## src/rtl/falu_issue_sequencer.sv

```systemverilog
`default_nettype none
// ============================================================================
// Module   : falu_issue_sequencer
// Brief    : Launches multi-cycle FALU ops from decode, stalls decode on FP
//            RAW/WAW and structural hazards, and arbitrates the FP regfile
//            write port against FLW writeback (FLW wins).
// Revision : 1.0  initial release
// ============================================================================
module falu_issue_sequencer #(
    parameter int FALU_LAT = 3,
    parameter int RAW      = 5,
    parameter int DW       = 32
) (
    input  logic           clk,
    input  logic           rst,
    input  logic           id_valid,
    input  logic           id_falu_en,
    input  logic           id_flush,
    input  logic [RAW-1:0] id_rs1,
    input  logic [RAW-1:0] id_rs2,
    input  logic [RAW-1:0] id_rd,
    input  logic           id_frs1_use,
    input  logic           id_frs2_use,
    input  logic           id_frd_write,
    output logic           id_stall,
    output logic           falu_start,
    input  logic [DW-1:0]  falu_result,
    input  logic           mem_fwb_valid,
    output logic           fp_wb_en,
    output logic [RAW-1:0] fp_wb_rd,
    output logic [DW-1:0]  fp_wb_data,
    output logic           busy,
    output logic [15:0]    stall_cnt
);

    localparam logic [1:0] c_IDLE     = 2'd0;
    localparam logic [1:0] c_BUSY     = 2'd1;
    localparam logic [1:0] c_WB_PEND  = 2'd2;
    localparam logic [3:0] c_CNT_INIT = 4'(FALU_LAT - 1);

    logic [1:0]     r_state;
    logic [1:0]     w_state_nxt;
    logic [3:0]     r_cnt;
    logic [RAW-1:0] r_rd_q;
    logic [DW-1:0]  r_res_q;
    logic [15:0]    r_stall_cnt;

    logic           w_busy;
    logic           w_haz;
    logic           w_stall;
    logic           w_issue;
    logic           w_complete;
    logic           w_start;
    logic           w_wb_en;
    logic [DW-1:0]  w_wb_data;

    assign w_busy     = (r_state != c_IDLE);
    assign w_haz      = (id_frs1_use  && (id_rs1 == r_rd_q)) ||
                        (id_frs2_use  && (id_rs2 == r_rd_q)) ||
                        (id_frd_write && (id_rd  == r_rd_q));
    // Any FALU op waits for the single unit; other instructions only wait on a register clash.
    assign w_stall    = id_valid && !id_flush && w_busy && (id_falu_en || w_haz);
    // Reset gating keeps a launch from escaping while the state is being cleared.
    assign w_issue    = id_valid && id_falu_en && !id_flush && !w_stall && !rst;
    assign w_complete = (r_state == c_BUSY) && (r_cnt == 4'd0);

    // Next-state and port-arbitration decisions.
    always_comb begin
        w_state_nxt = r_state;
        w_start     = 1'b0;
        w_wb_en     = 1'b0;
        w_wb_data   = r_res_q;
        case (r_state)
            c_IDLE: begin
                if (w_issue) begin
                    w_start     = 1'b1;
                    w_state_nxt = c_BUSY;
                end
            end
            c_BUSY: begin
                if (r_cnt == 4'd0) begin
                    // Completion cycle: result is live on the FALU bus, bypass it.
                    w_wb_data = falu_result;
                    if (!mem_fwb_valid) begin
                        w_wb_en     = 1'b1;
                        w_state_nxt = c_IDLE;
                    end else begin
                        w_state_nxt = c_WB_PEND;
                    end
                end
            end
            c_WB_PEND: begin
                if (!mem_fwb_valid) begin
                    w_wb_en     = 1'b1;
                    w_state_nxt = c_IDLE;
                end
            end
            default: begin
                w_state_nxt = c_IDLE;
            end
        endcase
    end

    // State register.
    always_ff @(posedge clk) begin
        if (rst) begin
            r_state <= c_IDLE;
        end else begin
            r_state <= w_state_nxt;
        end
    end

    // Latency counter, destination and captured result.
    always_ff @(posedge clk) begin
        if (rst) begin
            r_cnt   <= 4'd0;
            r_rd_q  <= '0;
            r_res_q <= '0;
        end else begin
            if (w_start) begin
                r_rd_q <= id_rd;
                r_cnt  <= c_CNT_INIT;
            end else if ((r_state == c_BUSY) && (r_cnt != 4'd0)) begin
                r_cnt <= r_cnt - 4'd1;
            end
            if (w_complete) begin
                r_res_q <= falu_result;
            end
        end
    end

    // Saturating count of decode stall cycles.
    always_ff @(posedge clk) begin
        if (rst) begin
            r_stall_cnt <= 16'd0;
        end else if (w_stall && (r_stall_cnt != 16'hFFFF)) begin
            r_stall_cnt <= r_stall_cnt + 16'd1;
        end
    end

    assign id_stall   = w_stall;
    assign falu_start = w_start;
    assign fp_wb_en   = w_wb_en && !rst;
    assign fp_wb_rd   = r_rd_q;
    assign fp_wb_data = w_wb_data;
    assign busy       = w_busy;
    assign stall_cnt  = r_stall_cnt;

endmodule
`default_nettype wire
```

## config.mk

```make
export PLATFORM = ihp-sg13g2
export DESIGN_NAME = falu_issue_sequencer
export DESIGN_NICKNAME = d
export VERILOG_FILES = /design/src/rtl/falu_issue_sequencer.sv
export SDC_FILE = /design/constraint.sdc
export NUM_CORES = 1
export LEC_CHECK = 0
export BUFFER_PORTS_ARGS = -buffer_cell sg13g2_buf_2
export CORE_ASPECT_RATIO = 1.75
export CORE_MARGIN = 25
export CORE_UTILIZATION = 35
export DETAILED_ROUTE_END_ITERATION = 8
export GPL_TIMING_DRIVEN = 0
export PLACE_DENSITY = 0.65
export SETUP_SLACK_MARGIN = 0.15
export SLEW_MARGIN = 30
export SYNTH_ARGS = -nofsm -noshare
export SYNTH_HDL_FRONTEND = slang
export SYNTH_SLANG_ARGS = --single-unit
```

## constraint.sdc

```tcl
create_clock -name clk -period 2.9 [get_ports clk]
set_input_delay 0.145 -clock clk [delete_from_list [all_inputs] [get_ports clk]]
set_output_delay 0.145 -clock clk [all_outputs]
set_load 0.05 [all_outputs]
```

==> metrics.md, run 1 <==
| Metric | Value |
|---|---|
| Leading post-synthesis cells by cell area | `dfrbpq_1 (53%), mux2_1 (12%), nor2b_1 (6.0%), xor2_1 (3.2%), a21oi_1 (2.7%)` |
| DRT Wirelength | `12,860 microns` |
| #FFs+latches synth | `just under 60` |
| DRT iter0 DRCs | `83` |
| Post-route setup TNS | `0 ns` |
| Design area | `around 0.0078 sq mm` |
| Crit-path max FO | `8` |
| Final setup viols | `0` |
| WHS | `between 0.02 and 0.025 ns` |
| Number of antenna violations at the first check in global routing | `0` |
| Status | `complete, but fails checks` |
| Slew @ Worst Pin | `around 0.26 ns` |
| Post-synth top cells | `dfrbpq_1 (59), mux2_1 (36), nor2b_1 (36)` |
| Worst vdd ir | `between 0.002 and 0.003 V` |
| Leading area contributor after synthesis | `dfrbpq_1` |
| Clock Sinks | `59` |
| Grt Metal4 use | `0` |
| Syn Area/Cell | `19.41 sq um` |
| DRT Pass-1 Iters | `4` |
| Seq/Total Area, Yosys | `0.5282` |
| Failing checks | `max-fanout violations` |
| DIE HEIGHT | `roughly 220 microns` |
| DIE AREA | `0.03113 sq mm` |
| # IOs | `about 110` |
| Fin crit share | `0.6511` |
| ANT nets after route | `0` |
| Data required, critical path | `2.76 ns` |
| Min-Delay Path Class | `input pin to flop` |
| Die X-Extent | `roughly 140 microns` |
| Row cnt | `43` |
| Fillers | `a little under 900` |
| Cells after Synth | `~280` |
| Share of the synthesized area in the top cell type | `0.5282` |
| Resize count post-CTS | `0` |
| Most used routing layer in global routing | `Metal2` |
| Clock Latency Late Sink | `0.29 ns` |
| Clk buf depth | `2` |
| Port bufs | `about 110` |
| Total CTS buffers | `17` |
| Setup ws final | `between 1 and 1.5 ns` |
| Core area | `0.01529 sq mm` |
| H-tree levels | `4` |
| Hold buffer count at CTS | `1` |
| Vias in the first global route | `about 2,700` |
| Antenna cell count | `0` |
| RSZ-0062 raised after global routing | `false` |
| Syn. warnings | `1` |
| Netlist Area Pre-Place | `~0.0055 sq mm` |
| Root Driver | `buf_8` |
| Synth unique cells | `33` |
| Post-detail-place hpwl | `approximately 11,000 microns` |
| Crit path time final | `roughly 1.9 ns` |
| Vias per cell | `between 5 and 6` |
| GRT Overall Usage | `0.05866` |
| DR WL/cell | `between 20 and 30 microns` |
| Crit path kind | `flop to output port` |
| Max-cap violation count | `0` |
| F_max | `between 0.5 and 0.6 GHz` |
| Max-fanout violation count | `1` |
| P_leak | `519.1 nW` |
| CTS tree | `built` |
| Setup bufs post-CTS | `0` |
| Layout cell share with drive strength beyond 1 | `0.3025` |
| DRC Markers | `0` |
| Synth Flop Type | `dfrbpq_1` |
| Tapcell Cnt | `0` |
| GRT Metal3 Usage | `0.09610` |
| P&R area growth vs syn | `42.18%` |
| Placed Area | `between 0.006 and 0.007 sq mm` |
| RD Place Congestion | `0.5614` |
| Worst relative slew slack | `0.8965` |
| Pwr dens | `305.8 mW/mm^2` |
| Post-layout nets | `between 500 and 600` |
| Worst clock skew | `0.004882 ns` |
| Max Transition Viols Final | `0` |
| Critical Path AT | `~1.7 ns` |
| Grt Metal2 use | `0.1446` |
| Dpl ws | `1.304 ns` |
| Overflow left after global routing | `0` |
| CP endpoint kind | `output port` |
| Largest net degree at the start of global routing | `17` |
| Clk slew on worst S/H paths | `roughly 0.03 ns` |
| Count leader, synth | `dfrbpq_1` |
| First-pass GRT wire length | `about 19,000 microns` |
| Startpoint Class | `flop` |
| Fin. Hold Viols | `0` |
| DR vias | `2,465` |
| Initial core utilization | `0.3579` |
[path summary, 6_finish.rpt]
check | start | end | slack [ns] | cells after the start
max reg2reg | stall_cnt[9] | stall_cnt[5] | 1.38 | 8
min | id_rd[0] | fp_wb_rd[0] | 0.02 | 3
max | r_state[1] | fp_wb_data[10] | 1.01 | 8
min reg2reg | r_cnt[3] | r_cnt[3] | 0.31 | 2
[worst max-delay path: stages (launching register included)]
cell      delay [ns]
dfrbpq_1        0.19
nand2b_1        0.16
nor3_2          0.16
and2_1          0.12
buf_4           0.12
buf_8           0.09
buf_1           0.23
mux2_1          0.23
buf_2           0.15
[cell type report]
class | count | area, sq um | area share
clock buffers | 17 | 749.3 | 0.09632
inverters | 8 | 43.55 | 0.005597
clock inverters | 5 | 27.22 | 0.003498
tie cells | 59 | 428.2 | 0.05504
plain buffers | 13 | 172.4 | 0.02215
flip-flops and latches | 59 | 2890 | 0.3715
multi-input cells | 201 | 2359 | 0.3032
repair buffers | 124 | 1110 | 0.1427
[cells by family after synthesis]
kind of cell | after synthesis | synth area share
XOR/XNOR | 19 | 0.05040
AO/OA/AOI/OAI | 34 | 0.06066
buffers and inverters | 21 | 0.03946
other | 1 | 0.001326
flip-flops | 59 | 0.5282
multiplexers | 36 | 0.1194
AND/OR/NAND/NOR | 112 | 0.2006
[placed cells by master, fill, tap and decap left out, types with 13 or more instances in the layout]
master,count
mux2_1,36
buf_2,111
buf_16,16
inv_1,13
nor2b_1,36
buf_1,18
dfrbpq_1,59
tiehi,59
a21oi_1,16
[metrics by stage]
stage | total power (W) | util | std cells
floorplan | 0.001202 | - | 340
global placement | 0.001248 | 0.4512 | 451
detailed placement | 0.001254 | 0.4569 | 463
CTS | 0.002398 | 0.5088 | 486
global route | 0.002440 | 0.5088 | 486
finish | 0.002379 | 0.5088 | 486
[routing by layer]
metal	vias up	routed length (microns)
Metal1	1363	-
Metal2	1078	6831
Metal3	24	5927
Metal4	0	99
Metal5	-	0
[registers in the layout, summed over array words and instances (netlist names)]
name,flops
r_cnt,4
stall_cnt,16
r_res_q,32
r_state,2
fp_wb_rd,5
[power breakdown]
group / internal [W] / switching (W)
logic: 0.0000546 / 0.0000724
registers: 0.00111 / 0.00000394
clock network: 0.000829 / 0.000304
(Power assumes the default switching activity.)
==> run 2, diff against run 1 <==
--- a/config.mk
+++ b/config.mk
@@ -5,13 +5,14 @@
 export SDC_FILE = /design/constraint.sdc
 export NUM_CORES = 1
 export LEC_CHECK = 0
+export ABC_AREA = 1
 export BUFFER_PORTS_ARGS = -buffer_cell sg13g2_buf_2
 export CORE_ASPECT_RATIO = 1.75
 export CORE_MARGIN = 25
 export CORE_UTILIZATION = 35
 export DETAILED_ROUTE_END_ITERATION = 8
 export GPL_TIMING_DRIVEN = 0
-export PLACE_DENSITY = 0.65
+export PLACE_DENSITY = 0.67
 export SETUP_SLACK_MARGIN = 0.15
 export SLEW_MARGIN = 30
 export SYNTH_ARGS = -nofsm -noshare
==> constraint.sdc (replaced) <==
create_clock -name clk -period 1.55 [get_ports clk]
set_input_delay 0.0775 -clock clk [delete_from_list [all_inputs] [get_ports clk]]
set_output_delay 0.0775 -clock clk [all_outputs]
set_load 0.05 [all_outputs]
==> metrics.md, run 2 <==
| Metric | Value |
|---|---|
| Max-cap violation count | `0` |
| Post-synth top cells | `nor2_1 (119), dfrbpq_1 (59), nand2_1 (44)` |
| Slowest Stage Delay on Critical Path | `~0.19 ns` |
| DRT iter0 DRCs | `between 300 and 400` |
| Count leader, synth | `nor2_1` |
| CP delay by family, top | `buffers and inverters` |
| WL Metal4 | `1148 microns` |
| Syn. warnings | `1` |
| Antenna cell count | `0` |
| CP most frequent cell | `buf_1` |
| Worst relative slew slack | `0.9149` |
| Die X-Extent | `about 150 microns` |
| Metal2 Routed Length | `around 11,000 microns` |
| Largest net degree at the start of global routing | `17` |
| Failing checks | `negative hold slack, max-fanout violations, negative setup slack` |
| RSZ-0062 raised after global routing | `true` |
| Final setup viols | `28` |
| Core area | `0.01589 sq mm` |
| Synth Flop Type | `dfrbpq_1` |
| Share of the synthesized area in the top cell type | `0.5080` |
| Initial core utilization | `0.3582` |
| # IOs | `between 100 and 150` |
| GRT Overall Usage | `0.07939` |
| Buf/Inv on CP | `16` |
| Seq/Total Area, Yosys | `0.5080` |
| Sequential cell area | `just under 0.003 sq mm` |
| DIE HEIGHT | `roughly 220 microns` |
| Largest Register | `r_res_q` |
| #FFs+latches synth | `slightly below 60` |
| Multi-input logic area | `around 0.0028 sq mm` |
| F_max | `0.5442 GHz` |
| DRC Markers | `0` |
| Most common cell after layout, fill and taps aside | `buf_1` |
| Vias in the first global route | `around 4,000` |
| Data required, critical path | `1.72 ns` |
| Clk slew on worst S/H paths | `approximately 0.03 ns` |
| First-pass GRT wire length | `27,600 microns` |
| Post-layout nets | `a little over 800` |
| Tapcell Cnt | `0` |
| Crit path kind | `flop to flop` |
| Fin crit share | `1.186` |
| DRT Pass-1 Iters | `4` |
| Metal3 wire len | `about 7300 microns` |
| Max Transition Viols Final | `0` |
| Synth unique cells | `25` |
| Netlist Area Pre-Place | `roughly 0.0057 sq mm` |
| Clk buf depth | `2` |
| Total chip power | `0.004799 W` |
| Fin cells | `approximately 770` |
| Critical-path cell list | `nand3_1 -> buf_1 -> buf_1 -> buf_1 -> buf_1 -> buf_1 -> buf_1 -> buf_1 -> buf_1 -> buf_2 -> buf_2 -> buf_1 -> buf_1 -> buf_1 -> buf_2 -> buf_1 -> buf_2 -> o21ai_1 -> a21oi_1 -> nor2_1` |
| Cells after Synth | `~400` |
| Setup ws final | `-0.2877 ns` |
| DIE AREA | `0.03201 sq mm` |
| Fin. Hold Viols | `1` |
| CP endpoint kind | `flop` |
| WHS | `-0.002178 ns` |
| P_leak | `between 400 and 500 nW` |
| H-tree levels | `4` |
| Max reg flops | `32` |
| Syn Area/Cell | `about 14 sq um` |
| Worst vdd ir | `between 0.005 and 0.006 V` |
| Slew @ Worst Pin | `approximately 0.21 ns` |
| CTS tree | `built` |
| Highest routed metal layer | `Metal4` |
| DRT Wirelength | `19,410 microns` |
| Layout cell share with drive strength beyond 1 | `0.3984` |
| Crit-path max FO | `3` |
| Number of antenna violations at the first check in global routing | `0` |
| Leading post-synthesis cells by cell area | `dfrbpq_1 (51%), nor2_1 (15%), nor3_1 (6.9%), nand2_1 (5.6%), inv_1 (3.9%)` |
| DR WL/cell | `approximately 25 microns` |
| Critical Path AT | `roughly 2.0 ns` |
| Worst clock skew | `0.01068 ns` |
| Most frequent cells in the layout | `buf_1 (105), buf_2 (94), nor2_2 (85), tiehi (59)` |
| Leading area contributor after synthesis | `dfrbpq_1` |
| Fillers | `~680` |
| P&R area growth vs syn | `94.48%` |
| CP max-delay cell | `dfrbpq_2` |
| Port bufs | `between 100 and 150` |
| Post-detail-place hpwl | `about 11,000 microns` |
| Status | `complete, but fails checks` |
| Clock Latency Late Sink | `around 0.3 ns` |
| Startpoint Class | `flop` |
| Pwr dens | `roughly 430 mW/mm^2` |
| ANT nets after route | `0` |
| Min-Delay Path Class | `input pin to flop` |
| Vias per cell | `just over 5` |
| Root Driver | `buf_8` |
| Row cnt | `44` |
| Crit path time final | `approximately 1.8 ns` |
| DP Cell Count | `588` |
| Total CTS buffers | `17` |
| DR vias | `between 3,000 and 4,000` |
| RD Place Congestion | `0.5714` |
| Clock Sinks | `between 50 and 60` |
| Max-fanout violation count | `1` |
| Overflow left after global routing | `0` |
[run 2: cell types whose count changed after synthesis, moves of 5 or more]
| cell | previous run | this run |
|---|---|---|
| xor2_1 | 12 | 5 |
| nor2b_1 | 36 | 7 |
| nand3_1 | 5 | 12 |
| nand2_1 | 10 | 44 |
| mux2_1 | 36 | 0 |
| inv_1 | 8 | 41 |
| buf_1 | 6 | 12 |
| nor3_1 | 9 | 43 |
| nand2b_1 | 9 | 2 |
| nor2_1 | 10 | 119 |
| or3_1 | 5 | 0 |
| and2_1 | 8 | 0 |
[run 2: power breakdown]
group | switching [W] | internal, W
Combinational | 0.000227 | 0.000225
Clock | 0.000615 | 0.00162
Sequential | 0.0000105 | 0.00210
[run 2: worst min-delay path: cells and delay by family]
family                 cells  cell delay, ns
buffers and inverters      1            0.06
and+or+nand+nor            2            0.11
[run 2: repair_timing]
action / CTS / global route
resized for setup: 171 / 92
setup buffers: 93 / 20
hold buffers: 35 / 0
endpoints found under the hold margin: 35 / 0
pin swaps: 31 / 49
endpoints found under the setup margin: 74 / 57
[run 2: logic make-up (layout without fill, tap and decap cells)]
logic type / count (synthesis) / after routing / share of synthesized area
simple gates: 246 / 246 / 0.3501
flops: 59 / 59 / 0.5080
buf+inv: 55 / 361 / 0.06122
compound gates: 34 / 34 / 0.05644
xor+xnor: 9 / 9 / 0.02296
other cells: 1 / 59 / 0.001276
[run 2: worst paths after layout]
kind | from | slack [ns] | cells past startpoint | endpoint
worst max register to register | stall_cnt[0] | -0.29 | 20 | stall_cnt[4]
worst max-delay path | stall_cnt[0] | -0.29 | 20 | stall_cnt[4]
worst min-delay path | falu_result[18] | -0.002 | 3 | r_res_q[18]
worst min register to register | r_cnt[3] | 0.30 | 2 | r_cnt[3]
[run 2: per-stage QoR]
stage | setup TNS (ns) | util | setup slack [ns] | instance area [sq um]
after global placement | -2.011 | 0.4485 | -0.1857 | 7125
final | -2.664 | 0.6966 | -0.2877 | 11070
after global routing | -7.204 | 0.6966 | -0.3765 | 11070
after detailed placement | -5.380 | 0.4553 | -0.5593 | 7234
after floorplan | 0 | - | 0.02199 | 6118
after CTS | -0.05030 | 0.6497 | -0.03286 | 10320
[run 2: layer usage]
layer,track usage,vias up
Metal3,0.1081,151
Metal4,0.01072,0
Metal5,0,-
Metal1,-,2005
Metal2,0.2124,1770
[run 2: area by class of cell]
class,instances,share of cell area
multi-input cells,289,0.2574
repair buffers,274,0.3194
clock buffers,27,0.07427
tie cells,59,0.03869
plain buffers,14,0.02361
clock inverters,5,0.002459
flip-flops and latches,59,0.2627
inverters,41,0.02148
